===== src/rtl/uart_pkg.sv =====
// Shared UART definitions: receiver state encoding, oversampling constants and
// the baud divisor calculation used by both the receiver and the transmitter.
package uart_pkg;

  typedef enum logic [1:0] {
    RX_IDLE  = 2'd0,
    RX_START = 2'd1,
    RX_DATA  = 2'd2,
    RX_STOP  = 2'd3
  } rx_state_t;

  localparam int OVERSAMPLE = 16;
  localparam int MID_SAMPLE = 7;

  // Clock cycles per oversample tick, truncated.
  function automatic int uart_div(input int clk_freq, input int baud);
    return clk_freq / (baud * OVERSAMPLE);
  endfunction

endpackage


===== src/rtl/baud_tick_gen.sv =====
// Free-running divider producing a one-cycle tick every DIV clocks.
// Never realigned to the line, so it can be shared with the transmitter.
module baud_tick_gen #(
  parameter int DIV = 27
) (
  input  logic clk,
  input  logic rst,
  output logic tick
);

  localparam int CW = (DIV > 1) ? $clog2(DIV) : 1;
  localparam logic [CW-1:0] TOP = CW'(DIV - 1);

  logic [CW-1:0] cnt;

  always_ff @(posedge clk) begin
    if (rst)             cnt <= '0;
    else if (cnt == TOP) cnt <= '0;
    else                 cnt <= cnt + CW'(1);
  end

  assign tick = (cnt == TOP);

endmodule


===== src/rtl/uart_rx_core.sv =====
// 8N1 UART receiver with 16x oversampling. Completed bytes are held with
// sticky ready/overrun/frame-error flags until the CPU pulses clear_i.
module uart_rx_core
  import uart_pkg::*;
#(
  parameter int CLK_FREQ = 50_000_000,
  parameter int BAUD     = 115200
) (
  input  logic       clk,
  input  logic       rst,
  input  logic       rxd,
  input  logic       clear_i,
  output logic [7:0] data_o,
  output logic       ready_o,
  output logic       overrun_o,
  output logic       frame_err_o
);

  localparam int DIV = uart_div(CLK_FREQ, BAUD);
  localparam logic [3:0] SMP_MID  = 4'(MID_SAMPLE);
  localparam logic [3:0] SMP_LAST = 4'(OVERSAMPLE - 1);

  generate
    if (DIV < 1) begin : g_bad_div
      $error("uart_rx_core: CLK_FREQ too low for BAUD (DIV < 1)");
    end
  endgenerate

  logic       tick;
  logic [1:0] sync;
  logic       rx_s;
  rx_state_t  state;
  logic [3:0] sample;
  logic [2:0] bitcnt;
  logic [7:0] shreg;
  logic       armed;

  baud_tick_gen #(.DIV(DIV)) u_tick (
    .clk  (clk),
    .rst  (rst),
    .tick (tick)
  );

  always_ff @(posedge clk) begin
    if (rst) sync <= 2'b11;
    else     sync <= {sync[0], rxd};
  end

  assign rx_s = sync[1];

  always_ff @(posedge clk) begin
    if (rst) begin
      state       <= RX_IDLE;
      sample      <= '0;
      bitcnt      <= '0;
      shreg       <= '0;
      armed       <= 1'b0;
      data_o      <= '0;
      ready_o     <= 1'b0;
      overrun_o   <= 1'b0;
      frame_err_o <= 1'b0;
    end else begin
      // Acknowledge only acts on a pending byte; completion below overrides it.
      if (clear_i && ready_o) begin
        ready_o     <= 1'b0;
        overrun_o   <= 1'b0;
        frame_err_o <= 1'b0;
      end
      if (tick) begin
        sample <= sample + 4'd1;
        case (state)
          RX_IDLE: begin
            sample <= '0;
            // Arming is only refreshed while idle, so a line still low after
            // a frame error must go high again before a new start counts.
            if (armed && !rx_s) begin
              state <= RX_START;
              armed <= 1'b0;
            end else if (rx_s) begin
              armed <= 1'b1;
            end
          end
          RX_START: begin
            if (sample == SMP_MID) begin
              if (!rx_s) begin
                state  <= RX_DATA;
                sample <= '0;
                bitcnt <= '0;
              end else begin
                state <= RX_IDLE;
              end
            end
          end
          RX_DATA: begin
            if (sample == SMP_LAST) begin
              shreg <= {rx_s, shreg[7:1]};
              if (bitcnt == 3'd7) state  <= RX_STOP;
              else                bitcnt <= bitcnt + 3'd1;
            end
          end
          RX_STOP: begin
            if (sample == SMP_LAST) begin
              state <= RX_IDLE;
              if (rx_s) begin
                data_o    <= shreg;
                ready_o   <= 1'b1;
                overrun_o <= overrun_o | (ready_o & ~clear_i);
              end else begin
                frame_err_o <= 1'b1;
              end
            end
          end
          default: state <= RX_IDLE;
        endcase
      end
    end
  end

endmodule


===== config.mk =====
export PLATFORM = asap7
export DESIGN_NAME = uart_rx_core
export DESIGN_NICKNAME = d
export VERILOG_FILES = /design/src/rtl/uart_pkg.sv /design/src/rtl/baud_tick_gen.sv /design/src/rtl/uart_rx_core.sv
export SDC_FILE = /design/constraint.sdc
export NUM_CORES = 1
export LEC_CHECK = 0
export BUFFER_PORTS_ARGS = -buffer_cell BUFx2_ASAP7_75t_R
export CAP_MARGIN = 20
export CORE_UTILIZATION = 55
export CORNER = BC
export DETAILED_ROUTE_END_ITERATION = 7
export PLACE_DENSITY = 0.75
export RECOVER_POWER = 100
export SYNTH_ARGS = -nofsm -noshare
export SYNTH_HDL_FRONTEND = slang
export SYNTH_SLANG_ARGS = --single-unit

===== constraint.sdc =====
# times in ps, capacitances in fF
create_clock -name clk -period 265 [get_ports clk]
set_input_delay 13.25 -clock clk [delete_from_list [all_inputs] [get_ports clk]]
set_output_delay 13.25 -clock clk [all_outputs]
set_load 1 [all_outputs]

### Word level (Yosys, flattened, before mapping)

Index checks and enable logic that the tools add are counted.

| storage, ports and cells | value |
|---|---|
| bits in registers | 36 |
| output and inout port bits | 11 |
| logic and storage cells | 75 |

| operators by class | value |
|---|---|
| equal/unequal tests | 14 |
| reduce and logical (&&, ||, !) cells | 12 |
| bitwise gates (word level) | 3 |
| add/subtract/negate cells | 3 |
| multiplexer cells | 32 |

Operators by type and width:

| kind | number |
|---|---|
| two-way mux 1 bit | 17 |
| != test 2 bit, second input constant | 7 |
| two-way mux 2 bit | 6 |
| two-way mux 3 bit | 4 |
| AND reduction 6 bit | 2 |
| two-way mux 4 bit | 2 |
| case mux 2 bit (4 select lines) | 1 |
| case mux 4 bit (2 select lines) | 1 |
| case mux 3 bit (2 select lines) | 1 |
| AND reduction 3 bit | 2 |
| adder 5 x 1 -> 5 bit, second input constant | 1 |
| equality test 5 bit, second input constant | 1 |
| adder 4 x 1 -> 4 bit, second input constant | 1 |
| equality test 2 bit, second input constant | 2 |
| equality test 4 x 3 -> 1 bit, second input constant | 1 |
| equality test 4 bit, second input constant | 1 |
| AND reduction 4 bit | 1 |
| nonzero test 2 bit | 2 |
| adder 3 x 1 -> 3 bit, second input constant | 1 |
| equality test 3 bit, second input constant | 1 |
| equality test 2 x 1 -> 1 bit, second input constant | 1 |
| logical AND 1 bit | 2 |
| logical NOT 2 bit | 1 |
| OR reduction 2 bit | 1 |
| 4 further kinds | 4 |

### Longest topological paths before layout

Gate-level depths: netlist of the first run.

| logic depth | value |
|---|---|
| depth in word-level cells | 7 |
| mapped depth | 7 |

### By module

Synthesis of the first run repeated with hierarchy kept, for this count alone.

| second synthesis, totals | value |
|---|---|
| cells, all modules | 199 |
| area total of the unflattened synthesis | 24.990 µm² |

Modules (own cells, without submodules):

| module | times used | area an instance (µm²) | cells an instance |
|---|---|---|---|
| uart_rx_core | 1 | 21.010 | 166 |
| baud_tick_gen | 1 | 3.980 | 33 |

### Worst setup path before layout of the first run

Ideal clock, no wire load.

| path | value |
|---|---|
| kind | register -> register |
| start point | register u_tick.cnt[1] |
| end point | register data_o[7] |
| buffers on the path | 1 |
| arrival | 189.8 ps |
| slack | 65.1 ps |
| stages on the path, launching flop included | 7 |
| period minus slack after synthesis | 199.9 ps |
| library setup time | 10.1 ps |
| cells stage by stage | DFFHQNx1 -> NOR2x2 -> AND4x2 -> AND5x2 -> BUFx6f -> NAND2x1 -> OA211x2 |

| between the ends | value |
|---|---|
| longest elaborated chain between the ends | 2 |

RTL lines:

| element | RTL line | RTL |
|---|---|---|
| start, declared | baud_tick_gen.sv:14 | `logic [CW-1:0] cnt;` |
| start signal, assigned | baud_tick_gen.sv:19 | `else cnt <= cnt + CW'(1);` |
| equality test 5 bit | baud_tick_gen.sv:22 | `assign tick = (cnt == TOP);` |
| AND reduction 4 bit (no source line) | - |  |
| end signal, assigned | uart_rx_core.sv:105 | `data_o <= shreg;` |
| end, declared | uart_rx_core.sv:13 | `output logic [7:0] data_o,` |

Every way passes these cells.
A chain may end at the register's enable or synchronous reset.

### Final worst setup path of the first run

| path | value |
|---|---|
| start point | register u_tick.cnt[1] |
| end point | register data_o[2] |

The elaborated chain is that of the path after synthesis.

==> results of run 1 <==
logic make-up after synthesis:
logic type,after synthesis,share of synthesized area [%]
AOI/OAI and AO/OA,49,22.1
xor gates and xnor gates,2,1.29
buffers and inverters,39,8.70
DFF,36,42.3
and+or+nand+nor,67,25.6
stage by stage:
step / setup WS [ps] / util [%] / hold WS, ps / std cells / total power, W
after floorplan: 65.1 / - / 17.8 / 193 / 0.000227
after global placement: 66.5 / 61.6 / 29.4 / 246 / 0.000228
after detailed placement: 61.6 / 61.6 / 29.5 / 246 / 0.000229
after CTS: 65.8 / 65.0 / 2.56 / 259 / 0.000401
after global routing: 31.1 / 64.5 / 3.09 / 259 / 0.000407
final: 37.3 / 64.5 / 3.08 / 259 / 0.000400
registers in the layout, summed over array words and instances, names as in the netlist:
name,flops
armed,1
bitcnt,3
data_o,8
frame_err_o,1
overrun_o,1
ready_o,1
sample,4
shreg,8
state,2
sync,2
u_tick.cnt,5
placed cells by master (no fill, tap or decap):
master	n
BUFx2	26
DFFHQNx1	36
NOR2x2	1
AOI22x1	1
BUFx12	1
AND5x1	3
AND3x1	11
OAI21x1	2
AND4x1	1
NAND2x1	19
AOI211x1	1
OR2x2	1
BUFx24	1
INVx1	25
AOI21x1	3
NOR2x1	9
INVx2	3
AND2x2	5
AO21x1	12
AO32x1	1
OR5x1	3
AO211x2	1
XOR2x2	2
OA211x2	19
INVx3	1
OA21x2	8
OR4x1	3
OR3x1	11
OAI22x1	1
area by class of cell:
cell class / instances / area (sq um) / share of cell area (%)
inverters: 28 / 1.27 / 4.57
repair buffers: 21 / 1.53 / 5.51
clock buffers: 7 / 1.04 / 3.73
clock inverters: 1 / 0.0729 / 0.263
multi-input cells: 118 / 12.0 / 43.1
well taps: 48 / 1.40 / 5.04
flip-flops and latches: 36 / 10.5 / 37.8
worst paths after layout:
kind               endpoint  slack (ps)  cells after the start          start
setup reg to reg  data_o[2]          37                      4  u_tick.cnt[1]
hold reg to reg     sync[1]          31                      1        sync[0]
hold / removal    sample[1]           3                      3            rst
setup / recovery  data_o[2]          37                      4  u_tick.cnt[1]
worst max-delay path: stages (launching register included):
cell and delay, ps:
DFFHQNx1 58, NOR2x2 13, AND4x1 41, AND5x1 72, OA211x2 33
power breakdown:
part | internal (W) | switching (W)
sequential | 0.000205 | 0.00000375
combinational | 0.00000574 | 0.00000649
clock | 0.000103 | 0.0000753
total | 0.000314 | 0.0000855
routing by layer:
layer | GRT usage [%] | up-vias | part of all wire, %
M1 | - | 695 | -
M4 | 2.41 | 12 | 6.4
M2 | 15.3 | 907 | 40
M6 | 0 | 0 | 0
M7 | 0 | - | 0
M3 | 14.1 | 71 | 51
M5 | 2.13 | 0 | 2.5
==> summary.txt, run 1 <==
IO Port Bufs: 14
Vias post-DR: 1685
Largest net degree at the start of global routing: 18
H-tree depth reported by CTS: 2
Starting DRC count in detailed routing: 45
Synth area leader: DFFHQNx1
Mapped Cells: 193
WL M2: 160 um
Layout cell share with drive strength beyond 1: 32.7%
Filler cells: 234
DRT antenna net count: 0
Worst-Margin Slew: 99.7 ps
Max IR drop VDD: 0.00398 V
# hold bufs at CTS: 5
CP Data Arrival Time: 259 ps
Placer Congestion: 0.498
TritonCTS buffer count: 5
Global-route wire length before repair: 707 um
Sequential element share of the synthesized area: 42.3%
Synth Net Count: 197
Clock tree buffer depth: 2
Row cnt: 24
Die width: 8.72 um
Clk Latency, worst-skew pair: 39 ps
Max-slew headroom: 68.8%
Core area: 43.0 sq um
Cell with the most instances after synthesis: DFFHQNx1
Num ports: 15
Asr flop ratio synth: 0%
Drt total wl: 405 um
Worst path required time: 297 ps
Post-Route Skew: 3.03 ps
Drt wl/cell: 1.56 um
Die area: 76.0 sq um
Routed wl M3: 207 um
Hold Vio Cnt, Final: 0
CP startpoint kind: register
Vias in the first global route: 1610
CTS root buffer: BUFx2
CTS Sinks: 36
RSZ-0062 raised after global routing: no
Nets@finish: 214
Tmin final: 228 ps
Vias/cell: 6.51
Main synth FF type: DFFHQNx1
Clock tree from TritonCTS: built
Total iterations of the first detailed-routing run: 4
PwrDens: 14400 nW/um^2
M4 WL: 26 um
Worst min path class: input pin to register
Post-DP HPWL: 302 um
Max Transition Viols Final: 0
Cell leakage power: 18.1 nW
FMAX: 4.39 GHz
Setup TNS: 0 ps
Diodes inserted: 0
Tcrit/Tclk final: 85.9%
Post CTS Setup Buffer Count: 0
Resized Gates After CTS: 0
Initial core utilization: 57.6%
Yosys warnings: 1
Post-synth cell types: 29
Placement Cell Area: 26.5 sq um
Post-synth top cells: DFFHQNx1, INVx1, NAND2x1, OA211x2, AO21x1
Area growth from synthesis to final layout: 11.9%
Status: completed
Top cell type's share of synthesized area: 42.3%
Area of the mapped netlist: 24.8 sq um
Critical path class: register to register
Grt total ovfl: 0
GRT Total Usage: 7.02%
#FFs+latches synth: 36
Final setup violating endpoints: 0
Die H: 8.72 um
DRC violations left: 0
Cell area after layout: 27.8 sq um
Critical Path Sink Type: register
Critical-path maximum fanout: 17
Top area cells in the synthesized netlist: DFFHQNx1, OA211x2, NAND2x1
Syn_area_per_cell: 0.129 sq um
Clk slew on worst S/H paths: 26 ps
Max cap viols: 0
Power figures use the tool's default switching activity.
==> inputs of run 2 (changes only) <==
--- a/config.mk
+++ b/config.mk
@@ -7,10 +7,12 @@
 export LEC_CHECK = 0
 export BUFFER_PORTS_ARGS = -buffer_cell BUFx2_ASAP7_75t_R
 export CAP_MARGIN = 20
-export CORE_UTILIZATION = 55
+export CELL_PAD_IN_SITES_DETAIL_PLACEMENT = 1
+export CELL_PAD_IN_SITES_GLOBAL_PLACEMENT = 1
+export CORE_UTILIZATION = 47
 export CORNER = BC
 export DETAILED_ROUTE_END_ITERATION = 7
-export PLACE_DENSITY = 0.75
+export PLACE_DENSITY = 0.79
 export RECOVER_POWER = 100
 export SYNTH_ARGS = -nofsm -noshare
 export SYNTH_HDL_FRONTEND = slang
==> run 2 against run 1 <==
Compared with the run above: first-iteration DRC count fell by 62%; final cell count increased by 1.5%; combinational power grew 3%; setup slack improved by 1.5 ps; power is 0.36% lower; wire length rose by 7.4%; fmax up 0.65%; hold slack improved by 2.7 ps.
==> summary.txt, run 2 (synthesis gave the netlist of run 1 again) <==
Tmin final: 226 ps
DRC violations left: 0
Total iterations of the first detailed-routing run: 3
Placed Cells: 250
Clk Latency, worst-skew pair: 39 ps
Pre-CTS WS: 60.6 ps
Worst min path class: input pin to register
Crit-path cells: OR4x1, INVx1, AND5x1, OA211x2
Vias/cell: 6.31
Die width: 9.26 um
M3 Usage GRT: 13.4%
Drt wl/cell: 1.65 um
FMAX: 4.42 GHz
RSZ-0062 raised after global routing: no
CTS root buffer: BUFx2
# hold bufs at CTS: 5
Placer Congestion: 0.562
Starting DRC count in detailed routing: 17
TritonCTS buffer count: 5
PwrDens: 14300 nW/um^2
Worst path required time: 296 ps
Critical-path maximum fanout: 17
Capture point of the worst path: data_o[0]
Max-slew headroom: 68.8%
IO Port Bufs: 14
CP Data Arrival Time: 258 ps
Critical Path Source: sample[0]
H-tree depth reported by CTS: 2
Critical Path Max Stage Delay: 69 ps
Final worst slack: 38.7 ps
Layout cell share with drive strength beyond 1: 32.7%
Final Non-Filler Cells: 263
Clock tree buffer depth: 2
Grt total ovfl: 0
Max IR drop VDD: 0.00408 V
Largest net degree at the start of global routing: 20
CP startpoint kind: register
Leading cell types in the layout, fill and taps excluded: DFFHQNx1, INVx1, BUFx2
Worst-Margin Slew: 100 ps
Reg2reg end: data_o[0]
GR peak layer: M2
Cell leakage power: 18.1 nW
Slack of the worst reg-to-reg path: 39 ps
Commonest non-fill, non-tap cell in the layout: DFFHQNx1
Clk slew on worst S/H paths: 25 ps
M4 Track Usage GR: 2.12%
Critical path class: register to register
Global-route wire length before repair: 743 um
Critical path depth: 4
Core area: 50.8 sq um
Area growth from synthesis to final layout: 12.5%
Num ports: 15
Tcrit/Tclk final: 85.4%
Buf+Inv Stages, Crit Path: 1
Critical Path Slowest Stage Cell: AND5x1
Hold Vio Cnt, Final: 0
Post CTS Setup Buffer Count: 0
Nets@finish: 214
Final setup violating endpoints: 0
CTS Sinks: 36
Max Transition Viols Final: 0
Post-Route Skew: 3.16 ps
Die area: 85.8 sq um
DRT antenna net count: 0
Final Util: 54.9%
Filler cells: 354
Initial core utilization: 48.8%
Drt total wl: 435 um
Vias in the first global route: 1685
Setup TNS: 0 ps
Diodes inserted: 0
Crit-path leading delay family: simple AND/OR/NAND/NOR gates
Vias post-DR: 1660
GRT Total Usage: 6.58%
Die H: 9.26 um
Largest regs: data_o (8), shreg (8), u_tick.cnt (5)
Reg2reg path depth: 4
Clock tree from TritonCTS: built
Resized Gates After CTS: 0
Worst R2R Start: sample[0]
Status: completed
M2 Track Usage GR: 14.7%
Post-DP HPWL: 317 um
Row cnt: 26
Max cap viols: 0
Critical Path Sink Type: register
run 2: routing by layer:
layer / part of all wire (%) / wire length (um)
M6: 0 / 0
M3: 51 / 220
M7: 0 / 0
M2: 42 / 184
M5: 1.8 / 8
M4: 5.1 / 22
run 2: worst min path at each step:
stage               slack (ps)  startpoint  depth (start not counted)        end
floorplan                   18         rxd                          1    sync[0]
global placement            29         rxd                          2    sync[0]
detailed placement          29         rxd                          2    sync[0]
CTS                          4         rst                          3  sample[1]
global route                 5         rst                          3  sample[1]
finish                       6         rst                          3  sample[1]
run 2: power by group:
part	internal (W)	total (W)	switching [W]
sequential	0.000205	0.000209	0.00000374
clock	0.000103	0.000177	0.0000736
combinational	0.00000588	0.0000126	0.00000676
run 2: area by class of cell:
cell class | instances | area (sq um) | share of cell area [%]
clock buffer | 7 | 1.04 | 3.71
clock inverter | 1 | 0.0729 | 0.261
tap | 52 | 1.52 | 5.44
timing repair buffer | 21 | 1.55 | 5.54
sequential | 36 | 10.5 | 37.6
inverter | 28 | 1.25 | 4.50
multi-input combinational | 118 | 12.0 | 42.9
run 2: through the flow:
stage	area [sq um]	power, W	hold WS (ps)
floorplan	24.8	0.000227	17.8
global placement	26.6	0.000228	29.4
detailed placement	26.6	0.000229	29.4
CTS	28.1	0.000401	3.87
global route	27.9	0.000408	4.59
finish	27.9	0.000398	5.78
run 2: worst min-delay path, delay by kind of cell:
family          cells  cell delay (ps)
buf+inv             2               33
compound gates      1                9
